`src/rtl/sys_defs.sv`:
```
// Shared RS/issue definitions: function-unit encoding and issue-buffer defaults.
package sys_defs;

    typedef enum logic [1:0] {
        ALU    = 2'd0,
        MULT   = 2'd1,
        MEM    = 2'd2,
        BRANCH = 2'd3
    } FUNC_UNIT;

    localparam int FU_BUF_DEPTH        = 4;
    localparam int ISSUE_PAYLOAD_WIDTH = 64;

endpackage

```
`src/rtl/fu_fifo_core.sv`:
```
// In-order first-word-fall-through storage with head/tail pointers and occupancy.
// A push into a full FIFO is accepted only when a pop frees a slot in the same cycle.
module fu_fifo_core
    import sys_defs::*;
#(
    parameter int DEPTH = FU_BUF_DEPTH,
    parameter int WIDTH = ISSUE_PAYLOAD_WIDTH
) (
    input  logic                       clock,
    input  logic                       reset,
    input  logic                       flush,
    input  logic                       push,
    input  logic                       pop,
    input  logic [WIDTH-1:0]           wdata,
    output logic [WIDTH-1:0]           head_data,
    output logic [$clog2(DEPTH):0]     count,
    output logic                       full,
    output logic                       empty
);

    localparam int PTR_W = $clog2(DEPTH);
    localparam int CNT_W = $clog2(DEPTH) + 1;

    logic [WIDTH-1:0] r_mem [DEPTH];
    logic [PTR_W-1:0] r_head;
    logic [PTR_W-1:0] r_tail;
    logic [CNT_W-1:0] r_count;
    logic             w_pop_ok;
    logic             w_push_ok;

    assign full      = (r_count == CNT_W'(DEPTH));
    assign empty     = (r_count == {CNT_W{1'b0}});
    assign w_pop_ok  = pop && !empty;
    assign w_push_ok = push && (!full || w_pop_ok);
    assign count     = r_count;
    assign head_data = r_mem[r_head];

    // Pointer and occupancy update; power-of-two depth lets pointers wrap naturally.
    always_ff @(posedge clock) begin
        if (reset || flush) begin
            r_head  <= {PTR_W{1'b0}};
            r_tail  <= {PTR_W{1'b0}};
            r_count <= {CNT_W{1'b0}};
        end else begin
            if (w_push_ok) begin
                r_tail <= r_tail + PTR_W'(1);
            end
            if (w_pop_ok) begin
                r_head <= r_head + PTR_W'(1);
            end
            case ({w_push_ok, w_pop_ok})
                2'b10:   r_count <= r_count + CNT_W'(1);
                2'b01:   r_count <= r_count - CNT_W'(1);
                default: r_count <= r_count;
            endcase
        end
    end

    // Payload storage; contents are don't-care after reset or flush.
    always_ff @(posedge clock) begin
        if (w_push_ok && !flush && !reset) begin
            r_mem[r_tail] <= wdata;
        end
    end

endmodule

```
`src/rtl/fu_issue_buffer.sv`:
```
// Per-FU issue buffer: captures ops granted to FU_TYPE, drains them to the FU,
// and raises stall_out early enough that grants still in flight always fit.
module fu_issue_buffer
    import sys_defs::*;
#(
    parameter int       DEPTH         = FU_BUF_DEPTH,
    parameter int       PAYLOAD_WIDTH = ISSUE_PAYLOAD_WIDTH,
    parameter FUNC_UNIT FU_TYPE       = ALU,
    parameter int       SKID          = 1
) (
    input  logic                     clock,
    input  logic                     reset,
    input  logic                     flush,
    input  logic                     issue_valid,
    input  FUNC_UNIT                 issue_func,
    input  logic [PAYLOAD_WIDTH-1:0] issue_payload,
    output logic                     out_valid,
    output logic [PAYLOAD_WIDTH-1:0] out_payload,
    input  logic                     out_ready,
    output logic                     stall_out,
    output logic [$clog2(DEPTH):0]   count,
    output logic                     overflow_err
);

    localparam int CNT_W = $clog2(DEPTH) + 1;

    logic                     w_push;
    logic                     w_pop;
    logic                     w_full;
    logic                     w_empty;
    logic [CNT_W-1:0]         w_count;
    logic [PAYLOAD_WIDTH-1:0] w_head_data;
    logic                     r_overflow_err;

    assign w_push = issue_valid && (issue_func == FU_TYPE);
    assign w_pop  = out_valid && out_ready;

    fu_fifo_core #(
        .DEPTH (DEPTH),
        .WIDTH (PAYLOAD_WIDTH)
    ) u_fifo (
        .clock     (clock),
        .reset     (reset),
        .flush     (flush),
        .push      (w_push),
        .pop       (w_pop),
        .wdata     (issue_payload),
        .head_data (w_head_data),
        .count     (w_count),
        .full      (w_full),
        .empty     (w_empty)
    );

    assign out_valid = !w_empty;
    assign count     = w_count;

    // Threshold on registered count only, so FU ready never reaches the selector.
    assign stall_out = (w_count >= CNT_W'(DEPTH - SKID));

    // Head presentation is zeroed when empty so stale storage never leaks out.
    always_comb begin
        out_payload = {PAYLOAD_WIDTH{1'b0}};
        if (out_valid) begin
            out_payload = w_head_data;
        end else begin
            out_payload = {PAYLOAD_WIDTH{1'b0}};
        end
    end

    // Sticky drop flag: only reset clears it, a flush leaves it visible.
    always_ff @(posedge clock) begin
        if (reset) begin
            r_overflow_err <= 1'b0;
        end else if (w_push && w_full && !w_pop && !flush) begin
            r_overflow_err <= 1'b1;
        end
    end

    assign overflow_err = r_overflow_err;

endmodule
```
`config.mk`:
```
export PLATFORM = ihp-sg13g2
export DESIGN_NAME = fu_issue_buffer
export DESIGN_NICKNAME = d
export VERILOG_FILES = /design/src/rtl/sys_defs.sv /design/src/rtl/fu_fifo_core.sv /design/src/rtl/fu_issue_buffer.sv
export SDC_FILE = /design/constraint.sdc
export NUM_CORES = 1
export LEC_CHECK = 0
export BUFFER_PORTS_ARGS = -buffer_cell sg13g2_buf_2
export CORE_AREA = 20 20 220 223
export CTS_BUF_LIST = sg13g2_buf_16
export DETAILED_ROUTE_END_ITERATION = 8
export DIE_AREA = 0 0 240 243
export PLACE_DENSITY = 0.81
export SLEW_MARGIN = 30
export SYNTH_ARGS = -nofsm -noshare
export SYNTH_HDL_FRONTEND = slang
export SYNTH_SLANG_ARGS = --single-unit
```
`constraint.sdc`:
```
create_clock -name clock -period 2.2 [get_ports clock]
set_input_delay 0.22 -clock clock [delete_from_list [all_inputs] [get_ports clock]]
set_output_delay 0.22 -clock clock [all_outputs]
set_load 0.01 [all_outputs]
```
# After elaboration in Yosys (flattened, before gate mapping)
# Memories as Yosys holds them, arrays and structs flattened. A register that Yosys moved wholly into a read port is not among the register bits.
# Index checks and enable logic that the tools add are counted.
dict set report totals {
  register_bits 8
  latch_bits 0
  ram_bits 256
  rom_bits 0
  inputBits 71
  output_inout_bits 70
  n_memories 1
}
# memory words word_bits rd rd_ports_with_merged_regs write_ports line
set mem_list {}
lappend mem_list {u_fifo.r_mem 4 64 1 1 1 fu_fifo_core.sv:24} ;# logic [WIDTH-1:0] r_mem [DEPTH];
dict set report classes {
  addsub 4
  n_mul 0
  div 0
  order_cmp 1
  n_eq_ne 3
  n_shift 0
  muxes 6
  bitwise 0
  n_reduce_logical 19
}
# cell count
set ops {}
lappend ops {{two-way mux 64 bit} 1}
lappend ops {{logical AND 1 bit} 9}
lappend ops {{case mux 3 bit (2 select lines)} 1}
lappend ops {{logical NOT 1 bit} 5}
lappend ops {{adder 2 x 1 -> 2 bit (second input constant)} 2}
lappend ops {{two-way mux 2 bit} 2}
lappend ops {{adder 3 x 1 -> 3 bit (second input constant)} 1}
lappend ops {{equality test 3 bit (second input constant)} 1}
lappend ops {{>= comparator 3 x 2 -> 1 bit (second input constant)} 1}
lappend ops {{logical NOT 3 bit} 1}
lappend ops {{subtractor 3 x 1 -> 3 bit (second input constant)} 1}
lappend ops {{equality test 2 x 1 -> 1 bit (second input constant)} 1}
lappend ops {{equality test 2 bit (second input constant)} 1}
lappend ops {{logical NOT 2 bit} 1}
lappend ops {{logical OR 1 bit} 2}
lappend ops {{two-way mux 1 bit} 2}
lappend ops {{nonzero test 2 bit} 1}

# Logic depth before layout (Yosys ltp)
# Gate-level depths: netlist (run 1).
dict set report logic_depth {
  ltp_word 10
  mapped_depth 8
  mapped_depth_nobuf 5
}

# Modules after synthesis
# From an unflattened synthesis (run 1), not the netlist that was laid out.
dict set report hier_totals {
  hier_cells 763
  hier_area_um2 22382.4
}
# module instances cells_per_inst area_each_um2
set modules_own_cells {}
lappend modules_own_cells {fu_fifo_core 1 680 21555.0}
lappend modules_own_cells {fu_issue_buffer 1 83 827.4}

# Worst setup path before layout (run 1)
# No wires, ideal clock.
dict set report synth_path {
  kind {input to register}
  from {input issue_func[0]}
  to {memory u_fifo.r_mem[3][10] (netlist name)}
  setup_time_ns 0.118
  arrival_time_ns 1.071
  t_required_ns 2.082
  path_slack_ns 1.012
  stages 8
  cell_sequence {nor2_2 -> and2_1 -> buf_8 -> and2_2 -> nand4_1 -> buf_8 -> buf_16 -> mux2_1}
}
dict set report synth_between {
  elab_chain_len 7
}
# element line
set synth_lines {}
lappend synth_lines {{from (decl)} fu_issue_buffer.sv:15} ;# input FUNC_UNIT issue_func,
lappend synth_lines {{logical NOT 2 bit} fu_issue_buffer.sv:35} ;# assign w_push = issue_valid && (issue_func == FU_TYPE);
lappend synth_lines {{logical AND 1 bit} fu_issue_buffer.sv:35}
lappend synth_lines {{logical AND 1 bit} fu_fifo_core.sv:34} ;# assign w_push_ok = push && (!full || w_pop_ok);
lappend synth_lines {{logical AND 1 bit (2 in a row)} fu_fifo_core.sv:61} ;# if (w_push_ok && !flush && !reset) begin
lappend synth_lines {{two-way mux 1 bit} fu_fifo_core.sv:61}
lappend synth_lines {{two-way mux 1 bit (implied by the code)} fu_fifo_core.sv:62} ;# r_mem[r_tail] <= wdata;
lappend synth_lines {{to (decl)} fu_fifo_core.sv:24}
# Every way passes these cells.

==> results of run 1 <==
-- registers in the layout, indices dropped and copies added, names as in the netlist, named ones only --
name	cells
u_fifo.r_tail	2
u_fifo.r_head	2
u_fifo.count	3
overflow_err	1
u_fifo.r_mem	256
-- layout make-up --
| class | count | area share [%] |
|---|---|---|
| Sequential cell | 266 | 47.67 |
| Clock buffer | 50 | 8.297 |
| Multi-Input combinational cell | 433 | 29.93 |
| Inverter | 3 | 0.05974 |
| Tie cell | 266 | 7.062 |
| Timing Repair Buffer | 219 | 6.983 |
-- stage by stage --
step	area [µm²]	utilization (%)	hold WS [ns]	setup slack, ns
finish	27340	69.65	0.1040	0.4141
global route	27340	69.65	0.07963	0.2817
CTS	27340	69.65	0.07695	0.3549
floorplan	24360	-	0.2759	1.012
global placement	25070	63.87	0.2989	0.5646
detailed placement	25070	63.87	0.3093	0.5343
-- layout by cell type, fill, tap and decap left out, types with 5 or more instances in the layout --
cell type and count:
buf_16 50, nor2b_1 65, mux2_1 257, dfrbpq_1 266, tiehi 266, buf_2 156, nor2_1 8, buf_4 5
nand4_1 5, mux4_1 64, buf_1 58
-- power groups by stage --
stage | logic [mW] | clock network [mW] | registers [mW]
after floorplan | 0.595 | 0 | 7.11
final | 0.747 | 4.79 | 7.11
after global routing | 0.804 | 4.99 | 7.13
after CTS | 0.743 | 4.83 | 7.11
after global placement | 0.728 | 0 | 7.15
after detailed placement | 0.734 | 0 | 7.16
-- metal layers --
metal / vias up / share of wire, % / GRT usage, %
Metal5: - / 0 / 0
Metal4: 0 / 0.44 / 0
Metal3: 33 / 46 / 13.76
Metal2: 3121 / 54 / 20.60
Metal1: 3743 / - / -
-- cell families after synthesis --
kind of cell	Yosys count	synth area share (%)
AO/OA/AOI/OAI	4	0.2103
other	1	0.03235
buffers and inverters	59	5.411
AND/OR/NAND/NOR	103	4.279
multiplexers	321	31.66
XOR/XNOR	5	0.3235
flip-flops	266	58.09
-- final timing paths --
kind	to	cells past startpoint	slack [ns]
worst min-delay path	overflow_err$_SDFFE_PP0P_	2	0.10
worst min register to register	u_fifo.r_mem[1][22]$_DFFE_PP_	1	0.31
worst max-delay path	out_payload[48]	5	0.41
worst max register to register	u_fifo.r_mem[0][22]$_DFFE_PP_	7	0.55
==> qor.txt, run 1 <==
maxcap violations -> 0
Final #Nets -> 1303
routed length per instance -> 29.87 µm
number of fillers in the final layout -> 1595
clock sink total -> 266
Pint -> 10.82 mW
GRT Overall Usage -> 8.400%
arrival time worst endpoint -> 1.57 ns
synthesized instance count -> 759
Worst Max-Slew Pin Slew -> 0.4242 ns
RSZ-0062 raised after global routing -> false
die width -> 240 µm
Metal2 Wirelength -> 19.97 mm
Root Buffer -> buf_16
Post-CTS Setup Inserts -> 0
Net Sw Power -> 1.824 mW
drc violations -> 0
top cell type by total area after synthesis -> dfrbpq_1
crit-path leading delay family -> buffers and inverters
critical path, cell by cell -> buf_2 > buf_1 > mux4_1 > nor2b_1 > buf_2
Max Root-Sink Buffers -> 3
Buffers on Ports -> 140
I/O pins -> 141
cell mode on critical path -> buf_2
DR vias -> 6897
Critical Path RT -> 1.98 ns
Post-DRT Antenna Nets -> 0
largest net degree at the start of global routing -> 9
Syn-to-layout area delta -> 21.85%
VDD IR-drop max -> 4.825 mV
fraction of layout instances using a drive strength above 1 -> 17.30%
crit path capture type -> output port
Starting Density -> 57.16%
Total Power -> 12.64 mW
vias in the first global route -> 7914
register area share after synthesis -> 58.09%
Yosys reg bits -> 266
status -> complete, no violations
CTS tree -> done
GP Congestion -> 0.5266
Post-Syn Area -> 0.02243 mm²
most numerous cell in the Yosys netlist -> dfrbpq_1
Final Skew -> 0.003566 ns
Finished Layout Cells -> 1237
Comb pwr share -> 5.9%
routed wl Metal4 -> 162 µm
# Taps -> 0
post-synth top area share -> 58.09%
library cells used by synthesis -> 28
Clk pwr share -> 37.9%
clock latency on the worst-skew pair -> 0.26 ns
post-CTS sizing -> 0
register share of total power -> 56.2%
Most used DFF post-synth -> dfrbpq_1
initial antenna violation count -> 0
CORE AREA -> 0.03925 mm²
synth warn -> 1
Rows -> 52
CP max FO -> 7
minimum clock period -> 1.786 ns
first-pass GRT wire length -> 57.07 mm
Fin. Hold Viols -> 0
cts hold-fix bufs -> 0
Seq. cell area -> 0.01303 mm²
Detail Route Metal3 WL -> 16.82 mm
final worst-path cycle share -> 81.18%
Synth area leaders -> dfrbpq_1 (58%), mux2_1 (21%), mux4_1 (11%), nor2b_1 (2.6%), buf_16 (2.4%)
clock slew at reported path FFs -> 0.02 ns
post-DR vias/cell -> 5.576
CTS buffer count -> 43
worst hold start -> reset
dpl hpwl -> 27.97 mm
final setup vio count -> 0
Setup TNS -> 0 ns
crit start category -> register
pins over their fanout limit -> 0
Hold Path Class -> in -> reg
Max Fclk -> 559.9 MHz
CP peak stage delay -> 0.32 ns
chip height -> 243 µm
Slew headroom -> 83.08%
routed wire length -> 36.95 mm
Multi-input gate area -> 0.008181 mm²
cell area power density -> 462.4 mW/mm²
gr ovfl total -> 0
mean area per synthesized cell -> 29.56 µm²
DP Cell Count -> 1187
CP max stage cell -> dfrbpq_1
H-tree levels -> 3
First-pass DRT Iterations -> 4
sw frac -> 14.43%
Antenna diodes -> 0
Synth top cells by count -> dfrbpq_1 (266), mux2_1 (257), nor2b_1 (65), mux4_1 (64), buf_8 (19)
DIE AREA -> 0.05832 mm²
Buf+Inv Stages, Crit Path -> 3
critical path type -> reg -> out
max-slew violation count -> 0
leakage power -> 963.8 nW
r2r startpoint -> u_fifo.count[2]$_SDFFE_PP0P_
Iteration-0 DRC Markers -> 197
No activity file was read; power rests on OpenSTA's default activity.
==> run 2: changes to the inputs <==
==> constraint.sdc (replaced) <==
create_clock -name clock -period 1.7 [get_ports clock]
set_input_delay 0.17 -clock clock [delete_from_list [all_inputs] [get_ports clock]]
set_output_delay 0.17 -clock clock [all_outputs]
set_load 0.01 [all_outputs]
==> run 2 against run 1 <==
  * Sequential share of layout area is 0.32 points lower
  * Global-route usage hardly changed
  * Sequential cell count unchanged
  * Core utilization rose by 0.48 points
  * First-iteration DRC count increased by 24%
  * Hold slack worse by 0.057 ns
  * Setup slack worse by 0.25 ns
  * Via count fell by 1.2%
  * Clock skew rose by 0.0028 ns
==> qor.txt, run 2 (same netlist as run 1, synthesis figures left out) <==
I/O pins -> 141 (unchanged)
Net Sw Power -> 2.371 mW (was 1.824 mW)
cell area power density -> 594.8 mW/mm² (was 462.4 mW/mm²)
Syn-to-layout area delta -> 22.69% (was 21.85%)
Seq. cell area -> 0.01303 mm² (about the same)
GP Congestion -> 0.5312 (was 0.5266)
minimum clock period -> 1.537 ns
most frequent cells in the layout -> tiehi (266), dfrbpq_1 (265), mux2_1 (257) (was dfrbpq_1 (266), tiehi (266), mux2_1 (257))
drc violations -> 0 (unchanged)
critical path type -> reg -> out (unchanged)
arrival time worst endpoint -> 1.37 ns (was 1.57 ns)
leading cell type in the layout, fill and taps excluded -> tiehi
Util after Layout -> 70.13% (was 69.65%)
CTS buffer count -> 43 (unchanged)
Critical Path RT -> 1.53 ns (was 1.98 ns)
Iteration-0 DRC Markers -> 244 (was 197)
DIE AREA -> 0.05832 mm² (unchanged)
crit start category -> register (unchanged)
Total Power -> 16.37 mW (was 12.64 mW)
Buffers on Ports -> 140 (unchanged)
reg-to-reg slack, setup -> 0.37 ns (was 0.55 ns)
Hold Worst Slack -> 0.04734 ns (was 0.1040 ns)
Post-DRT Antenna Nets -> 0 (unchanged)
Post-CTS Setup Inserts -> 0 (unchanged)
maxcap violations -> 0 (unchanged)
RSZ-0062 raised after global routing -> false (unchanged)
Largest register FFs -> 256 (unchanged)
GRT Overall Usage -> 8.369% (was 8.400%)
H-tree levels -> 3 (unchanged)
dpl hpwl -> 27.82 mm (was 27.97 mm)
Slew headroom -> 87.94% (was 83.08%)
CORE AREA -> 0.03925 mm² (unchanged)
Multi-input gate area -> 0.008181 mm² (unchanged)
Max Fclk -> 650.5 MHz
Final #Nets -> 1313 (was 1303)
fraction of layout instances using a drive strength above 1 -> 18.04% (was 17.30%)
chip height -> 243 µm (unchanged)
Setup TNS -> 0 ns (unchanged)
status -> complete, no violations (unchanged)
initial antenna violation count -> 0 (unchanged)
CP max FO -> 8 (was 7)
Final Skew -> 0.006382 ns (was 0.003566 ns)
post-DR vias/cell -> 5.464 (was 5.576)
Buf+Inv Stages, Crit Path -> 3 (unchanged)
CP peak stage delay -> 0.32 ns (about the same)
number of fillers in the final layout -> 1595 (unchanged)
gr ovfl total -> 0 (unchanged)
max-slew violation count -> 0 (unchanged)
routed wire length -> 36.87 mm (was 36.95 mm)
clock sink total -> 266 (unchanged)
critical path, cell by cell -> buf_8 > buf_2 > mux4_1 > nor2b_1 > buf_2 (was buf_2 > buf_1 > mux4_1 > nor2b_1 > buf_2)
CTS tree -> done (unchanged)
crit path capture type -> output port (unchanged)
Rows -> 52 (unchanged)
die width -> 240 µm (unchanged)
# Taps -> 0 (unchanged)
final setup vio count -> 0 (unchanged)
Hold Path Class -> in -> reg (unchanged)
leakage power -> 953.0 nW (was 963.8 nW)
Antenna diodes -> 0 (unchanged)
clock slew at reported path FFs -> 0.02 ns (about the same)
Comb pwr share -> 6.0% (was 5.9%)
CP max stage cell -> mux4_1 (was dfrbpq_1)
Fin. Hold Viols -> 0 (unchanged)
pins over their fanout limit -> 0 (unchanged)
Max Root-Sink Buffers -> 3 (unchanged)
cell mode on critical path -> buf_2 (unchanged)
DR vias -> 6814 (was 6897)
register share of total power -> 56.2% (about the same)
largest net degree at the start of global routing -> 9 (unchanged)
Worst Max-Slew Pin Slew -> 0.3024 ns (was 0.4242 ns)
crit-path leading delay family -> buffers and inverters (unchanged)
vias in the first global route -> 7909 (was 7914)
Clk pwr share -> 37.9% (about the same)
final worst-path cycle share -> 90.43%
Starting Density -> 57.16% (unchanged)
Root Buffer -> buf_16 (unchanged)
VDD IR-drop max -> 5.473 mV (was 4.825 mV)
First-pass DRT Iterations -> 4 (unchanged)
Pint -> 14.00 mW (was 10.82 mW)
largest register by flop count -> u_fifo.r_mem (unchanged)
first-pass GRT wire length -> 56.90 mm (was 57.07 mm)
sw frac -> 14.48% (was 14.43%)
routed length per instance -> 29.57 µm (was 29.87 µm)
clock latency on the worst-skew pair -> 0.26 ns (about the same)
==> run 2: worst register-to-register path, delay by kind of cell (launching register included) <==
family,cells,stage delay [ns]
buffers and inverters,2,0.39
DFF,1,0.20
muxes,1,0.23
and+or+nand+nor,4,0.38
==> run 2: stage by stage <==
| step | setup WS [ns] | cells | area, µm² |
|---|---|---|---|
| 3_3_place_gp | 0.2656 | 1197 | 25250 |
| 5_1_grt | 0.03566 | 1247 | 27520 |
| 2_1_floorplan | 0.5489 | 1024 | 24360 |
| 6_report | 0.1627 | 1247 | 27520 |
| 3_5_place_dp | 0.2656 | 1197 | 25250 |
| 4_1_cts | 0.04251 | 1247 | 27520 |
==> run 2: timing repair <==
action                                  CTS  global route
resized for setup                         0             1
endpoints found under the setup margin    0             4
hold buffers                              0             0
hold endpoints to repair                  0             0
==> run 2: worst paths after layout <==
kind                                start                             to  cells after the start
min reg2reg     overflow_err$_SDFFE_PP0P_      overflow_err$_SDFFE_PP0P_                      2
max                              register                out_payload[53]                      5
min                                 reset      overflow_err$_SDFFE_PP0P_                      2
max reg2reg  u_fifo.count[0]$_SDFFE_PP0P_  u_fifo.r_mem[3][44]$_DFFE_PP_                      7
==> run 2: final cells by class <==
type,instances,area share (%)
tie,266,7.014
inverter,3,0.05933
timing repair buffer,229,7.614
multi-input combinational,433,29.72
clock buffer,50,8.240
sequential,266,47.35
==> run 2: power by group through the flow <==
stage / Combinational, mW / Clock [mW] / Sequential, mW
after floorplan: 0.770 / 0 / 9.20
after global placement: 0.945 / 0 / 9.25
after detailed placement: 0.958 / 0 / 9.26
after CTS: 0.973 / 6.24 / 9.20
after global routing: 1.05 / 6.46 / 9.23
final: 0.976 / 6.20 / 9.20
==> run 2: metal layers <==
layer	track usage, %	up-vias	wire, µm
Metal2	20.34	3010	19750
Metal1	-	3773	-
Metal3	13.85	31	17020
Metal5	0	-	0
Metal4	0	0	100
==> run 3: changes to the inputs <==
--- a/config.mk
+++ b/config.mk
@@ -10,8 +10,9 @@
 export CTS_BUF_LIST = sg13g2_buf_16
 export DETAILED_ROUTE_END_ITERATION = 8
 export DIE_AREA = 0 0 240 243
-export PLACE_DENSITY = 0.81
+export PLACE_DENSITY = 0.84
 export SLEW_MARGIN = 30
 export SYNTH_ARGS = -nofsm -noshare
 export SYNTH_HDL_FRONTEND = slang
+export SYNTH_HIERARCHICAL = 1
 export SYNTH_SLANG_ARGS = --single-unit
==> run 3 against run 2 <==
  * Maximum frequency decreased by 0.79%
  * Combinational power fell by 8.6%
  * Sequential share of layout area fell by 0.17 points
  * Core utilization increased by 0.24 points
  * Sequential power shrank 0.7%
  * Cell count is essentially flat
  * Power is 0.83% lower
  * Synthesized area down 0.23%
  * Hold slack improved by 0.0087 ns
  * Via count is 1.5% higher
  * First-iteration DRC count rose by 0.82%
==> qor.txt, run 3 <==
status -> complete, no violations (unchanged)
minimum clock period -> 1.550 ns (was 1.537 ns)
DIE AREA -> 0.05832 mm² (unchanged)
Hold Worst Slack -> 0.05608 ns (was 0.04734 ns)
Pint -> 13.90 mW (was 14.00 mW)
Iteration-0 DRC Markers -> 246 (was 244)
Max Fclk -> 645.3 MHz (was 650.5 MHz)
Comb pwr share -> 5.5% (was 6.0%)
synthesized instance count -> 763 (was 759)
number of fillers in the final layout -> 1593 (was 1595)
largest net degree at the start of global routing -> 9 (unchanged)
gr ovfl total -> 0 (unchanged)
cell depth of the worst flop-to-flop path -> 9 (was 7)
most frequent cells in the layout -> dfrbpq_1 (266), tiehi (266), mux2_1 (256) (was tiehi (266), dfrbpq_1 (265), mux2_1 (257))
clock sink total -> 266 (unchanged)
Crit. path cell count -> 4 (was 5)
Antenna diodes -> 0 (unchanged)
H-tree levels -> 3 (unchanged)
post-DR vias/cell -> 5.552 (was 5.464)
routed length per instance -> 30.14 µm (was 29.57 µm)
CTS tree -> done (unchanged)
Synth area leaders -> dfrbpq_1 (58%), mux2_1 (21%), mux4_1 (11%), nor2b_1 (2.8%), buf_8 (2.5%) (was dfrbpq_1 (58%), mux2_1 (21%), mux4_1 (11%), nor2b_1 (2.6%), buf_16 (2.4%))
Net Sw Power -> 2.336 mW (was 2.371 mW)
crit path capture type -> output port (unchanged)
sw frac -> 14.39% (was 14.48%)
CP peak stage delay -> 0.35 ns (was 0.32 ns)
First-pass DRT Iterations -> 4 (unchanged)
clock slew at reported path FFs -> 0.02 ns (about the same)
Simple-Gate Fraction of Synth Area -> 4.142% (was 4.279%)
fraction of layout instances using a drive strength above 1 -> 19.90% (was 18.04%)
final worst-path cycle share -> 91.15% (was 90.43%)
dpl hpwl -> 27.77 mm (was 27.82 mm)
library cells used by synthesis -> 33 (was 28)
crit start category -> register (unchanged)
reg-to-reg slack, setup -> 0.17 ns (was 0.37 ns)
largest family of logic cells by synthesized area -> multiplexers (unchanged)
routed wire length -> 37.56 mm (was 36.87 mm)
DR vias -> 6918 (was 6814)
top cell type by total area after synthesis -> dfrbpq_1 (unchanged)
XOR/XNOR share of the synthesized area -> 0.2594% (was 0.3235%)
Final #Nets -> 1312 (was 1313)
CTS buffer count -> 43 (unchanged)
placed inst area -> 0.02534 mm² (was 0.02525 mm²)
Clk pwr share -> 38.2% (was 37.9%)
Compound-Gate Fraction of Synth Area -> 0.5186% (was 0.2103%)
cts hold-fix bufs -> 0 (unchanged)
vias in the first global route -> 7887 (was 7909)
die width -> 240 µm (unchanged)
GRT Overall Usage -> 8.464% (was 8.369%)
final setup vio count -> 0 (unchanged)
largest register by flop count -> u_fifo/r_mem (was u_fifo.r_mem)
Critical Path RT -> 1.53 ns (about the same)
initial antenna violation count -> 0 (unchanged)
Final Skew -> 0.005307 ns (was 0.006382 ns)
# Taps -> 0 (unchanged)
Detail Route Metal3 WL -> 15.98 mm (was 17.02 mm)
dpl ws -> 0.09848 ns (was 0.2656 ns)
Rows -> 52 (unchanged)
drc violations -> 0 (unchanged)
leakage power -> 948.0 nW (was 953.0 nW)
first-pass GRT wire length -> 57.45 mm (was 56.90 mm)
Setup TNS -> 0 ns (unchanged)
Slew headroom -> 88.91% (was 87.94%)
Worst Max-Slew Pin Slew -> 0.2780 ns (was 0.3024 ns)
cell area power density -> 587.8 mW/mm² (was 594.8 mW/mm²)
critical path, cell by cell -> buf_2 > mux4_1 > nor2b_1 > buf_2 (was buf_8 > buf_2 > mux4_1 > nor2b_1 > buf_2)
Syn-to-layout area delta -> 23.39% (was 22.69%)
critical path type -> reg -> out (unchanged)
post-CTS sizing -> 1 (was 0)
Max Root-Sink Buffers -> 3 (unchanged)
RSZ-0062 raised after global routing -> false (unchanged)
max-slew violation count -> 0 (unchanged)
Worst Setup Slack, final -> 0.1504 ns (was 0.1627 ns)
CP max stage cell -> dfrbpq_1 (was mux4_1)
Metal2 Wirelength -> 21.33 mm (was 19.75 mm)
CP max FO -> 8 (unchanged)
Buffers on Ports -> 140 (unchanged)
mux cell area share after synthesis -> 31.65% (was 31.66%)
maxcap violations -> 0 (unchanged)
Fin. Hold Viols -> 0 (unchanged)
Starting Density -> 57.03% (was 57.16%)
Largest register FFs -> 256 (unchanged)
Root Buffer -> buf_16 (unchanged)
Post-Syn Area -> 0.02238 mm² (was 0.02243 mm²)
Worst Setup EP -> out_payload[29] (was out_payload[53])
chip height -> 243 µm (unchanged)
synth warn -> 4 (was 1)
clock latency on the worst-skew pair -> 0.26 ns (about the same)
VDD IR-drop max -> 8.639 mV (was 5.473 mV)
Seq. cell area -> 0.01303 mm² (about the same)
routed wl Metal4 -> 248 µm (was 100 µm)
crit-path leading delay family -> buffers and inverters (unchanged)
register area share after synthesis -> 58.22% (was 58.09%)
reg-to-reg endpoint -> u_fifo/r_mem[1][58]$_DFFE_PP_ (was u_fifo.r_mem[3][44]$_DFFE_PP_)
Buf+Inv Stages, Crit Path -> 2 (was 3)
Hold Path Class -> in -> reg (unchanged)
pins over their fanout limit -> 0 (unchanged)
Post-CTS Setup Inserts -> 0 (unchanged)
cell mode on critical path -> buf_2 (unchanged)
I/O pins -> 141 (unchanged)
Yosys reg bits -> 266 (unchanged)
most numerous cell in the Yosys netlist -> dfrbpq_1 (unchanged)
Most used DFF post-synth -> dfrbpq_1 (unchanged)
register share of total power -> 56.3% (was 56.2%)
Synth top cells by count -> dfrbpq_1 (266), mux2_1 (256), nor2b_1 (69), mux4_1 (64), buf_8 (24) (was dfrbpq_1 (266), mux2_1 (257), nor2b_1 (65), mux4_1 (64), buf_8 (19))
arrival time worst endpoint -> 1.38 ns (was 1.37 ns)
CORE AREA -> 0.03925 mm² (unchanged)
mean area per synthesized cell -> 29.33 µm² (was 29.56 µm²)
Final Instance Area -> 0.02762 mm² (was 0.02752 mm²)
Multi-input gate area -> 0.008192 mm² (was 0.008181 mm²)
Post-DRT Antenna Nets -> 0 (unchanged)
GP Congestion -> 0.5136 (was 0.5312)
r2r startpoint -> u_fifo/count[1]$_SDFFE_PP0P_ (was u_fifo.count[0]$_SDFFE_PP0P_)
post-synth top area share -> 58.22% (was 58.09%)
run 3: cells by family after synthesis:
group                     count (synthesis)
AOI/OAI and AO/OA                        11
xor gates and xnor gates                  4
muxes                                   320
other                                     2
DFF                                     266
and+or+nand+nor                         102
buffers and inverters                    58
run 3: layout make-up:
cell class / instances / share of cell area, %
clock buffers: 50 / 8.212
tie cells: 266 / 6.990
repair buffers: 224 / 7.896
flip-flops and latches: 266 / 47.18
inverters: 3 / 0.05912
multi-input cells: 437 / 29.66
run 3: worst min path at each step:
stage,from,to,slack (ns),depth (start not counted)
after floorplan,reset,overflow_err$_SDFFE_PP0P_,0.22,1
after global placement,overflow_err$_SDFFE_PP0P_,overflow_err$_SDFFE_PP0P_,0.28,2
after global routing,reset,overflow_err$_SDFFE_PP0P_,0.02,2
after detailed placement,overflow_err$_SDFFE_PP0P_,overflow_err$_SDFFE_PP0P_,0.29,2
final,reset,overflow_err$_SDFFE_PP0P_,0.06,2
after CTS,reset,overflow_err$_SDFFE_PP0P_,0.02,2
run 3: stage by stage:
stage	total power [mW]	std cells	utilization, %
5_1_grt	16.59	1246	70.37
6_report	16.24	1246	70.37
3_3_place_gp	10.05	1196	64.56
3_5_place_dp	10.07	1196	64.56
4_1_cts	16.27	1246	70.34
2_1_floorplan	9.856	1027	-
run 3: metal layers:
layer	global-route usage (%)	up-vias	share of wire (%)
Metal1	-	3759	-
Metal2	21.72	3123	57
Metal3	13.13	36	43
Metal4	0	0	0.66
Metal5	0	-	0
run 3: power groups by stage:
stage / sequential, mW / combinational [mW] / clock (mW)
finish: 9.14 / 0.892 / 6.21
global route: 9.16 / 0.966 / 6.46
CTS: 9.14 / 0.885 / 6.25
detailed placement: 9.20 / 0.873 / 0
global placement: 9.19 / 0.862 / 0
floorplan: 9.14 / 0.711 / 0
